<file path="src/rtl/cpu_ctrl_seq.sv">
// cpu_ctrl_seq: instruction-sequencing FSM (fetch/execute, multi-word ops, HALT, illegal opcodes).
// Define CTRL_ILLEGAL_TRAP_EN to trap illegal opcodes into HALT instead of executing them as NOP.
module cpu_ctrl_seq #(
    parameter int OPCODE_W = 4,
    parameter int EXT_W    = 2,
    parameter int ALU_OT_W = 2
) (
    input  logic                clk,
    input  logic                rst,
    input  logic                en,
    input  logic [OPCODE_W-1:0] opcode,
    input  logic [EXT_W-1:0]    ext_len,
    input  logic                ins_valid,
    output logic [ALU_OT_W-1:0] alu_ot,
    output logic                ins_load,
    output logic                op1_load,
    output logic                op2_load,
    output logic                pc_load,
    output logic                pc_inc,
    output logic                reg_load,
    output logic                halted,
    output logic                illegal
);
`ifdef CTRL_ILLEGAL_TRAP_EN
    localparam bit TRAP = 1'b1;
`else
    localparam bit TRAP = 1'b0;
`endif
    typedef enum logic [2:0] {IDLE, FETCH, EXEC, XFETCH, XEXEC, HALT} state_t;
    state_t state;
    logic [OPCODE_W-1:0] op_q;
    logic [EXT_W-1:0] cnt;
    logic [3:0] lo;
    logic hi, bad, is_arith, is_logic, is_multi, is_halt, last, illegal_q;
    assign lo = op_q[3:0];
    assign hi = (op_q >> 4) != '0;
    assign bad = hi || lo == 4'hf;
    assign is_arith = !hi && lo <= 4'd3;
    assign is_logic = !hi && (lo inside {4'd4, 4'd5, 4'd6, 4'd9, 4'd10});
    assign is_multi = !hi && (lo == 4'hc || lo == 4'hd);
    assign is_halt = !hi && lo == 4'he;
    assign last = cnt == EXT_W'(1);
    assign halted = state == HALT;
    assign illegal = illegal_q;
    // Strobes are gated by en so an abandoned instruction never issues a write.
    always_comb begin
        alu_ot = '0;
        ins_load = 1'b0;
        op1_load = 1'b0;
        op2_load = 1'b0;
        pc_load = 1'b0;
        pc_inc = 1'b0;
        reg_load = 1'b0;
        if (en) begin
            case (state)
                FETCH, XFETCH: begin
                    pc_load = 1'b1;
                    ins_load = ins_valid;
                end
                EXEC: begin
                    alu_ot = is_arith ? ALU_OT_W'(1) :
                             (is_logic || (!hi && (lo == 4'd7 || lo == 4'd8))) ? ALU_OT_W'(2) : '0;
                    op1_load = is_arith || is_logic || (!hi && (lo == 4'd7 || lo == 4'hc));
                    op2_load = is_arith || is_logic || (!hi && (lo == 4'd8 || lo == 4'hb));
                    reg_load = is_arith || is_logic || (!hi && (lo inside {4'd7, 4'd8, 4'hb}));
                    pc_inc = !is_halt && !(bad && TRAP);
                end
                XEXEC: begin
                    pc_inc = 1'b1;
                    reg_load = last;
                end
                default: ;
            endcase
        end
    end
    always_ff @(posedge clk or posedge rst) begin
        if (rst) begin
            state <= IDLE;
            op_q <= '0;
            cnt <= '0;
            illegal_q <= 1'b0;
        end else if (!en) begin
            state <= IDLE;
            illegal_q <= 1'b0;
        end else begin
            case (state)
                IDLE: state <= FETCH;
                FETCH: if (ins_valid) begin
                    op_q <= opcode;
                    cnt <= (ext_len == '0) ? EXT_W'(1) : ext_len;
                    state <= EXEC;
                end
                EXEC: if (bad && TRAP) begin
                    illegal_q <= 1'b1;
                    state <= HALT;
                end else begin
                    state <= is_halt ? HALT : is_multi ? XFETCH : FETCH;
                end
                XFETCH: if (ins_valid) state <= XEXEC;
                XEXEC: begin
                    cnt <= cnt - 1'b1;
                    state <= last ? FETCH : XFETCH;
                end
                default: state <= state;
            endcase
        end
    end
endmodule

</file>
<file path="config.mk">
export PLATFORM = asap7
export DESIGN_NAME = cpu_ctrl_seq
export DESIGN_NICKNAME = d
export VERILOG_FILES = /design/src/rtl/cpu_ctrl_seq.sv
export SDC_FILE = /design/constraint.sdc
export NUM_CORES = 1
export LEC_CHECK = 0
export ABC_AREA = 1
export BUFFER_PORTS_ARGS = -buffer_cell BUFx2_ASAP7_75t_R
export CAP_MARGIN = 20
export CORE_AREA = 1 1 5.8 9.5
export CORNER = BC
export CTS_BUF_LIST = BUFx8_ASAP7_75t_R BUFx16f_ASAP7_75t_R
export DETAILED_ROUTE_END_ITERATION = 10
export DIE_AREA = 0 0 6.8 10.5
export HOLD_SLACK_MARGIN = 8.0
export PLACE_DENSITY = 0.5
export SKIP_CTS_REPAIR_TIMING = 1
export SLEW_MARGIN = 20
export SYNTH_ARGS = -nofsm -noshare
export SYNTH_HDL_FRONTEND = slang
export SYNTH_SLANG_ARGS = --single-unit
</file>
<file path="constraint.sdc">
# times in ps, capacitances in fF
create_clock -name clk -period 150 [get_ports clk]
set_input_delay 15 -clock clk [delete_from_list [all_inputs] [get_ports clk]]
set_output_delay 15 -clock clk [all_outputs]
set_load 5 [all_outputs]
</file>
==> results of run 1 <==
==> final cells by class <==
| type | instances | area [um2] | area share |
|---|---|---|---|
| inverter | 13 | 0.758 | 0.0399 |
| sequential | 9 | 3.41 | 0.180 |
| clock inverter | 1 | 0.0437 | 0.00230 |
| tie | 10 | 0.437 | 0.0230 |
| tap | 62 | 1.81 | 0.0952 |
| timing repair buffer | 47 | 4.08 | 0.215 |
| multi-input combinational | 71 | 7.92 | 0.417 |
| clock buffer | 3 | 0.525 | 0.0276 |
==> flip-flops by register name, indices dropped and copies added, names as in the netlist <==
register,flops
state,3
cnt,2
lo,4
==> worst max-delay path, stage by stage (launching register included) <==
cell         delay, ps
DFFASRHQNx1         49
INVx4               11
NOR2x2              12
NAND2x2             14
NOR2x2              13
NAND2x2             16
OAI21x1              9
BUFx3               18
==> cell usage in the layout (no fill, tap or decap), drive strengths merged <==
| cell | netlist | final |
|---|---|---|
| XOR2 | 1 | 1 |
| OAI21 | 8 | 8 |
| BUF | 6 | 50 |
| NOR3 | 1 | 1 |
| OA21 | 2 | 2 |
| DFFASRHQN | 9 | 9 |
| OAI22 | 2 | 2 |
| NAND3 | 3 | 3 |
| AND2 | 3 | 3 |
| AO21 | 6 | 6 |
| INV | 13 | 14 |
| NAND2 | 21 | 21 |
| TIELO | 1 | 1 |
| OR2 | 1 | 1 |
| AND3 | 5 | 5 |
| TIEHI | 1 | 9 |
| NOR2 | 18 | 18 |
==> how the worst max path moves through the flow <==
stage | startpoint | cells after the start | slack (ps) | to
finish | state[2] | 7 | -40 | reg_load
global route | state[2] | 7 | -48 | reg_load
CTS | state[2] | 7 | -44 | reg_load
detailed placement | state[2] | 6 | -10 | cnt[0]
global placement | state[2] | 7 | -10 | reg_load
floorplan | state[2] | 7 | -0.8 | op2_load
==> cell families after synthesis <==
family | share of synthesized area
AO/OA/AOI/OAI | 0.151
flip-flops | 0.264
buffers and inverters | 0.128
AND/OR/NAND/NOR | 0.438
other | 0.00676
XOR/XNOR | 0.0124
==> layer usage <==
layer  global-route usage  vias up  routed length (um)
M4                 0.0186       12                  17
M1                      -      404                   -
M2                 0.0834      480                  75
M3                 0.0998       27                 142
M7                      0        -                   0
M6                      0        0                   0
M5                 0.0207        0                   8
==> power by group <==
part / switching [W] / internal, W / leakage [nW]
Combinational: 0.000192 / 0.000173 / 10.0
Sequential: 0.0000352 / 0.000126 / 1.01
Clock: 0.0000344 / 0.0000916 / 0.473
Total: 0.000261 / 0.000390 / 11.5
==> metrics by stage <==
stage               setup TNS, ps  setup WS [ps]
floorplan                  -0.809         -0.809
global placement            -40.8          -9.94
detailed placement          -47.2          -10.5
CTS                          -296          -44.3
global route                 -349          -48.1
finish                       -272          -40.3
==> results.md, run 1 <==
- Status: finished with violations
- Failing checks: negative setup slack
- Post-route core utilization: 0.477
- Wire per inst: 1.13 um
- Register area share after synthesis: 0.264
- Total power draw: 0.000652 W
- Post-synth top area share: 0.264
- Min Tclk post-route: 190 ps
- Sink Count: 9
- Site Rows: 31
- IO Pins: 20
- I/O Buffers: 18
- Num CTS Buffers: 3
- Most frequent cell after synthesis: NAND2x1
- Total grt overflow: 0
- Final setup violating endpoints: 15
- Largest net degree at the start of global routing: 10
- CTS tree: done
- Total wire length: 245 um
- Post-synth top cells: NAND2x1, NOR2x1, DFFASRHQNx1, INVx1, OAI21x1
- Skew-Pair Late Insertion Delay: 32 ps
- CTS root buffer: BUFx8
- CP max FO: 4
- Clock buffer depth: 2
- Synthesized area: 12.9 um2
- Vias in the first global route: 963
- Post-Layout Inst Area: 19.0 um2
- Post-Layout Cell Count: 216
- Worst reg-to-reg path cell count: 6
- Dpl hpwl: 211 um
- TritonRoute pass-1 iters: 2
- Routed via count: 923
- Post-synthesis register bit count: 9
- Final hold vios: 0
- Hold EP: lo[1]
- Share of flip-flops with an asynchronous set or reset: 1.00
- CORE AREA: 39.8 um2
- Max Fclk: 5260 MHz
- Slew margin rel.: 0.821
- Top cells by area, synth: DFFASRHQNx1, NAND2x1, NOR2x1
- H-tree levels: 1
- Post-synth top flop: DFFASRHQNx1
- Req. time, crit path: 135 ps
- DIE HEIGHT: 10.5 um
- Crit path kind: reg2out
- Final GP Congestion: 0.512
- Max-cap violation count: 0
- Die area: 71.4 um2
- Yosys top cell by area: DFFASRHQNx1
- Final worst slack: -40.3 ps
- # DRC: 0
- Crit Reg-Reg Endpoint: cnt[1]
- PwrDens: 34,300 nW/um2
- RSZ-0062 raised after global routing: yes
- RR Startpoint: state[2]
- Crit path DAT: 175 ps
- Crit. End Element: output pin
- Startpoint types: flip-flop
- Worst min path class: in2reg
- Global-route wire length before repair: 405 um
- Final Max Tran Viols: 0
- Initial Util: 0.326
- P&R area growth vs syn: 46.6%
- Post-Place Cells: 199
- Share of layout cells above drive strength 1: 0.487
- Mapped Avg Cell Area: 0.128 um2
- Post-route ant nets: 0
- DP Area: 17.0 um2
- Post-route clock skew: 0.726 ps
- YS warnings: 1
- Unique masters post-synth: 27
- Hold Slack: 8.44 ps
- Cells after Synth: 101
- Die Span X: 6.80 um
- Vias per inst: 4.27
- Hold depth: 3
- Clock-pin transition on the worst setup and hold timing paths: 8 ps
- Nets: 165
- Fillers: 251
- Number of diodes: 0
- Least-Margin Pin Slew: 57.2 ps
- Reg2reg setup slack: -11 ps
- HP Start: opcode[1]
- GRT Total Usage: 0.0462
- Maximum vdd drop: 6830 uV
- Tcrit/Tclk final: 1.27
- DR iter-0 viols: 18
- Leak: 11.5 nW
No activity file was read; power rests on OpenSTA's default activity.
==> run 2: changes to the inputs <==
--- a/config.mk
+++ b/config.mk
@@ -7,6 +7,5 @@
 export LEC_CHECK = 0
-export ABC_AREA = 1
 export BUFFER_PORTS_ARGS = -buffer_cell BUFx2_ASAP7_75t_R
 export CAP_MARGIN = 20
-export CORE_AREA = 1 1 5.8 9.5
+export CORE_AREA = 1 1 5.6 5.8
 export CORNER = BC
@@ -14,5 +13,5 @@
 export DETAILED_ROUTE_END_ITERATION = 10
-export DIE_AREA = 0 0 6.8 10.5
+export DIE_AREA = 0 0 6.6 6.8
 export HOLD_SLACK_MARGIN = 8.0
-export PLACE_DENSITY = 0.5
+export PLACE_DENSITY = 0.73
 export SKIP_CTS_REPAIR_TIMING = 1
--- a/constraint.sdc
+++ b/constraint.sdc
@@ -4,2 +4,2 @@
 set_output_delay 15 -clock clk [all_outputs]
-set_load 5 [all_outputs]
+set_load 1 [all_outputs]
==> results.md, run 2 <==
- Dpl hpwl: 189 um (was 211 um)
- Final GP Congestion: 0.544 (was 0.512)
- Post-Layout Inst Area: 15.9 um2 (was 19.0 um2)
- CP top delay family: flip-flops (was simple AND/OR/NAND/NOR gates)
- Crit. End Element: output pin (unchanged)
- Slew margin rel.: 0.818 (was 0.821)
- Register area share after synthesis: 0.324 (was 0.264)
- Number of diodes: 0 (unchanged)
- WP buf/inv: 3 (was 2)
- Vias per inst: 5.85 (was 4.27)
- Post-synth top area share: 0.324 (was 0.264)
- DP Area: 14.1 um2 (was 17.0 um2)
- Num CTS Buffers: 3 (unchanged)
- Tcrit/Tclk final: 1.21 (was 1.27)
- Min Tclk post-route: 181 ps (was 190 ps)
- Total wire length: 243 um (was 245 um)
- CTS root buffer: BUFx8 (unchanged)
- Clock buffer depth: 2 (unchanged)
- TritonRoute pass-1 iters: 2 (unchanged)
- Clock-pin transition on the worst setup and hold timing paths: 8 ps (about the same)
- I/O Buffers: 18 (unchanged)
- Site Rows: 17 (was 31)
- Largest registers: lo: 4 flops, state: 3 flops, cnt: 2 flops (unchanged)
- XOR/XNOR Fraction of Synth Area: 0.0152 (was 0.0124)
- Crit path DAT: 166 ps (was 175 ps)
- PwrDens: 35,500 nW/um2 (was 34,300 nW/um2)
- Post-synthesis register bit count: 9 (unchanged)
- P&R area growth vs syn: 51.2% (was 46.6%)
- Startpoint types: flip-flop (unchanged)
- DIE HEIGHT: 6.80 um (was 10.5 um)
- Final setup violating endpoints: 16 (was 15)
- Reg area: 3.41 um2 (unchanged)
- Die Span X: 6.60 um (was 6.80 um)
- DR iter-0 viols: 11 (was 18)
- Total grt overflow: 0 (unchanged)
- Place WS: -2.40 ps (was -10.5 ps)
- Cells after Synth: 85 (was 101)
- # DRC: 0 (unchanged)
- CP peak stage delay: 55 ps (was 49 ps)
- Worst reg-to-reg path cell count: 5 (was 6)
- GRT Total Usage: 0.0677 (was 0.0462)
- Status: finished with violations (unchanged)
- RSZ-0062 raised after global routing: yes (unchanged)
- Vias in the first global route: 920 (was 963)
- Unique masters post-synth: 29 (was 27)
- Worst min path class: in2async (was in2reg)
- Least-Margin Pin Slew: 58.4 ps (was 57.2 ps)
- Die area: 44.9 um2 (was 71.4 um2)
- Area taken by multi-input logic gates: 6.21 um2 (was 7.92 um2)
- Nets: 146 (was 165)
- Share of flip-flops with an asynchronous set or reset: 1.00 (unchanged)
- Mapped Avg Cell Area: 0.124 um2 (was 0.128 um2)
- Most used cell along the critical path: BUFx3
- Post-route clock skew: 0.732 ps (was 0.726 ps)
- Crit Reg-Reg Endpoint: state[2] (was cnt[1])
- Top reg by flops: lo (unchanged)
- Most frequent cells in the layout: BUFx3, INVx1, BUFx2 (was BUFx3, BUFx2, NAND2x1)
- Post-route ant nets: 0 (unchanged)
- Crit-path cells: INVx1, BUFx3, AND3x1, AND2x2, BUFx3 (was INVx4, NOR2x2, NAND2x2, NOR2x2, NAND2x2, OAI21x1, BUFx3)
- Req. time, crit path: 135 ps (about the same)
- Leak: 10.8 nW (was 11.5 nW)
- Commonest non-fill, non-tap cell in the layout: BUFx3 (unchanged)
- Crit path kind: reg2out (unchanged)
- Skew-Pair Late Insertion Delay: 32 ps (about the same)
- Wire per inst: 1.44 um (was 1.13 um)
- Simple-Gate Fraction of Synth Area: 0.305 (was 0.438)
- Failing checks: negative setup slack (unchanged)
- Total negative setup slack: -263 ps (was -272 ps)
- Max FFs per register: 4 (unchanged)
- Initial Util: 0.506 (was 0.326)
- Most frequent cell after synthesis: INVx1 (was NAND2x1)
- H-tree levels: 1 (unchanged)
- CP max FO: 6 (was 4)
- CORE AREA: 20.8 um2 (was 39.8 um2)
- Final hold vios: 0 (unchanged)
- Slowest CP cell: DFFASRHQNx1 (unchanged)
- Largest net degree at the start of global routing: 10 (unchanged)
- Sink Count: 9 (unchanged)
- Final worst slack: -31.0 ps (was -40.3 ps)
- Yosys top cell by area: DFFASRHQNx1 (unchanged)
- Top cells by area, synth: DFFASRHQNx1, OA21x2, OAI21x1 (was DFFASRHQNx1, NAND2x1, NOR2x1)
- Adder and majority gate portion of the synthesized area: 0 (unchanged)
- Global-route wire length before repair: 377 um (was 405 um)
- IO Pins: 20 (unchanged)
- RR Startpoint: lo[2] (was state[2])
- Reg2reg setup slack: -10 ps (was -11 ps)
- Max-cap violation count: 0 (unchanged)
- Routed via count: 989 (was 923)
- Largest family of logic cells by synthesized area: simple AND/OR/NAND/NOR gates (unchanged)
- Post-synth top flop: DFFASRHQNx1 (unchanged)
- Crit. path cell count: 5 (was 7)
- Share of layout cells above drive strength 1: 0.533 (was 0.487)
- YS warnings: 1 (unchanged)
- Post-synth top cells: INVx1, DFFASRHQNx1, AND3x1, OA21x2 (was NAND2x1, NOR2x1, DFFASRHQNx1, INVx1, OAI21x1)
- Final Max Tran Viols: 0 (unchanged)
- CTS tree: done (unchanged)
- Max Fclk: 5520 MHz (was 5260 MHz)
- Hold Slack: 7.16 ps (was 8.44 ps)
- Synthesized area: 10.5 um2 (was 12.9 um2)
- Maximum vdd drop: 13,500 uV (was 6830 uV)
- Fillers: 115 (was 251)
- Compound-cell area share of the yosys netlist: 0.242 (was 0.151)
==> run 2: cell count changes in the layout (fill, tap and decap cells not counted), moves of 3 or more <==
cell / previous run / this run
OA21x2: 2 / 7
NAND2x2: 7 / 0
NAND2x1: 14 / 1
NOR2x2: 5 / 0
NOR2x1: 13 / 2
OR3x1: 0 / 6
AO21x1: 6 / 3
INVx1: 10 / 13
BUFx2: 18 / 13
==> run 2: report_power, final <==
group	switching [W]	internal (W)
clock network	0.0000361	0.0000917
registers	0.0000487	0.000128
logic	0.000108	0.000152
total	0.000193	0.000372
==> run 2: worst max path at each step <==
stage	startpoint	slack, ps	to
after floorplan	state[2]	-8	cnt[1]
after global routing	state[0]	-34	ins_load
after CTS	state[1]	-37	reg_load
final	state[0]	-31	ins_load
after global placement	state[1]	-1	reg_load
after detailed placement	state[1]	-2	reg_load
==> run 2: area by class of cell <==
type,count,area share
flip-flops and latches,9,0.214
tie cells,10,0.0275
repair buffers,42,0.226
inverters,14,0.0440
clock buffers,3,0.0330
clock inverters,1,0.00275
multi-input cells,56,0.390
well taps,34,0.0623
==> run 2: cell families (layout without fill, tap and decap cells) <==
family	Yosys count	count (layout)
xor+xnor	1	1
simple gates	32	32
compound gates	23	23
buf+inv	18	60
other cells	2	10
flops	9	9
==> run 2: metal layers <==
layer / global-route usage / wire length (um) / up-vias
M1: - / - / 381
M2: 0.128 / 80 / 525
M3: 0.151 / 128 / 70
M4: 0.0172 / 24 / 13
M5: 0.0322 / 10 / 0
M6: 0 / 0 / 0
M7: 0 / 0 / -
==> run 2: metrics by stage <==
stage | utilization | instances | power, W
2_1_floorplan | - | 93 | 0.000351
3_3_place_gp | 0.679 | 156 | 0.000412
3_5_place_dp | 0.679 | 156 | 0.000415
4_1_cts | 0.706 | 160 | 0.000542
5_1_grt | 0.765 | 169 | 0.000582
6_report | 0.765 | 169 | 0.000566
==> run 2: worst reg2reg max path: stages, from the launching register on <==
cell and delay (ps):
DFFASRHQNx1 54, OR2x2 26, OR3x1 23, BUFx3 15, OR3x1 21, AOI21x1 9
==> run 3: changes to the inputs <==
CORE_AREA = 1 1 5.8 6   (was 1 1 5.6 5.8)
DIE_AREA = 0 0 6.8 7   (was 0 0 6.6 6.8)
PLACE_DENSITY = 0.71   (was 0.73)
clock period = 160 ps   (was 150 ps; I/O delays follow)
==> results.md, run 3 (same netlist as run 2, synthesis figures left out) <==
- Maximum vdd drop: 12,800 uV (was 13,500 uV)
- Vias per inst: 5.68 (was 5.85)
- Sink Count: 9 (unchanged)
- RSZ-0062 raised after global routing: yes (unchanged)
- Crit. End Element: output pin (unchanged)
- Post-route clock skew: 0.795 ps (was 0.732 ps)
- Slew margin rel.: 0.827 (was 0.818)
- Final GP Congestion: 0.524 (was 0.544)
- Worst reg-to-reg path cell count: 6 (was 5)
- Crit Reg-Reg Endpoint: state[1] (was state[2])
- Wire length on M2: 81 um (was 80 um)
- Wire per inst: 1.43 um (was 1.44 um)
- Final hold vios: 0 (unchanged)
- Site Rows: 18 (was 17)
- Least-Margin Pin Slew: 55.3 ps (was 58.4 ps)
- Startpoint types: flip-flop (unchanged)
- Worst min path class: in2async (unchanged)
- Status: finished with violations (unchanged)
- Final Max Tran Viols: 0 (unchanged)
- Area taken by multi-input logic gates: 6.09 um2 (was 6.21 um2)
- Final setup violating endpoints: 12 (was 16)
- WL M4: 23 um (was 24 um)
- RR Startpoint: state[0] (was lo[2])
- Routed via count: 954 (was 989)
- Tcrit/Tclk final: 1.16
- I/O Buffers: 18 (unchanged)
- Global-route wire length before repair: 369 um (was 377 um)
- Final worst slack: -25.6 ps (was -31.0 ps)
- Reg2reg setup slack: -12 ps (was -10 ps)
- DR iter-0 viols: 9 (was 11)
- Largest net degree at the start of global routing: 10 (unchanged)
- Top Metal Used: M5 (unchanged)
- Skew-Pair Late Insertion Delay: 32 ps (about the same)
- Hold Slack: 7.34 ps (was 7.16 ps)
- Vias in the first global route: 872 (was 920)
- Crit path DAT: 170 ps (was 166 ps)
- Number of diodes: 0 (unchanged)
- Clock buffer depth: 2 (unchanged)
- IO Pins: 20 (unchanged)
- Share of layout cells above drive strength 1: 0.523 (was 0.533)
- Failing checks: negative setup slack (unchanged)
- Post-route core utilization: 0.676 (was 0.765)
- Worst Setup SP: state[0] (unchanged)
- Die Span X: 6.80 um (was 6.60 um)
- CTS root buffer: BUFx8 (unchanged)
- Max Fclk: 5390 MHz
- DIE HEIGHT: 7 um (was 6.80 um)
- Fillers: 153 (was 115)
- Req. time, crit path: 144 ps (was 135 ps)
- Largest registers: lo: 4 flops, state: 3 flops, cnt: 2 flops (unchanged)
- DR WL M3: 127 um (was 128 um)
- Die area: 47.6 um2 (was 44.9 um2)
- Reg area: 3.41 um2 (unchanged)
- Total power draw: 0.000537 W (was 0.000566 W)
- Max FFs per register: 4 (unchanged)
- Commonest non-fill, non-tap cell in the layout: BUFx3 (unchanged)
- Dpl hpwl: 183 um (was 189 um)
- Initial Util: 0.456 (was 0.506)
- Crit path kind: reg2out (unchanged)
- H-tree levels: 1 (unchanged)
- Nets: 143 (was 146)
- Num CTS Buffers: 3 (unchanged)
- CORE AREA: 23.1 um2 (was 20.8 um2)
- CP max FO: 7 (was 6)
- # DRC: 0 (unchanged)
- P&R area growth vs syn: 48.3% (was 51.2%)
- GRT Total Usage: 0.0627 (was 0.0677)
- TritonRoute pass-1 iters: 2 (unchanged)
- Most frequent cells in the layout: BUFx3, INVx1, BUFx2 (unchanged)
- PwrDens: 34,400 nW/um2 (was 35,500 nW/um2)
- Post-route ant nets: 0 (unchanged)
- Min Tclk post-route: 186 ps
- Clock-pin transition on the worst setup and hold timing paths: 8 ps (about the same)
- Total grt overflow: 0 (unchanged)
- DP Area: 13.5 um2 (was 14.1 um2)
- CTS tree: done (unchanged)
- Top reg by flops: lo (unchanged)
- Total wire length: 240 um (was 243 um)
- Max-cap violation count: 0 (unchanged)
- Post-Layout Inst Area: 15.6 um2 (was 15.9 um2)
- Leak: 10.2 nW (was 10.8 nW)
-- run 3: through the flow --
step	setup WS, ps	setup TNS [ps]	std cells
CTS	-32.9	-183	154
floorplan	1.61	0	93
detailed placement	1.66	0	150
finish	-25.6	-185	168
global route	-29.3	-232	168
global placement	2.18	0	150
-- run 3: cell type report --
type                       instances  share of cell area
clock buffer                       3              0.0336
clock inverter                     1             0.00280
inverter                          14              0.0439
multi-input combinational         56               0.390
sequential                         9               0.218
tap                               36              0.0672
tie                               10              0.0280
timing repair buffer              39               0.216
-- run 3: per-layer routing --
metal / track usage / vias up
M1: - / 375
M2: 0.124 / 513
M3: 0.131 / 55
M4: 0.0241 / 11
M5: 0.0266 / 0
M6: 0 / 0
M7: 0 / -
-- run 3: power breakdown --
group	total (W)	internal, W	switching, W
clock network	0.000119	0.0000859	0.0000333
logic	0.000250	0.000150	0.000100
registers	0.000168	0.000120	0.0000478
-- run 3: worst max-delay path by stage --
stage	end	slack, ps	cells after the start
after floorplan	cnt[1]	2	4
after global placement	reg_load	2	5
after detailed placement	reg_load	2	5
after CTS	reg_load	-33	5
after global routing	reg_load	-29	4
final	reg_load	-26	4
-- run 3: critical path: stages, from the launching register on --
cell and delay (ps):
DFFASRHQNx1 57, AND2x4 25, AND3x4 21, AO32x1 20
BUFx3 13
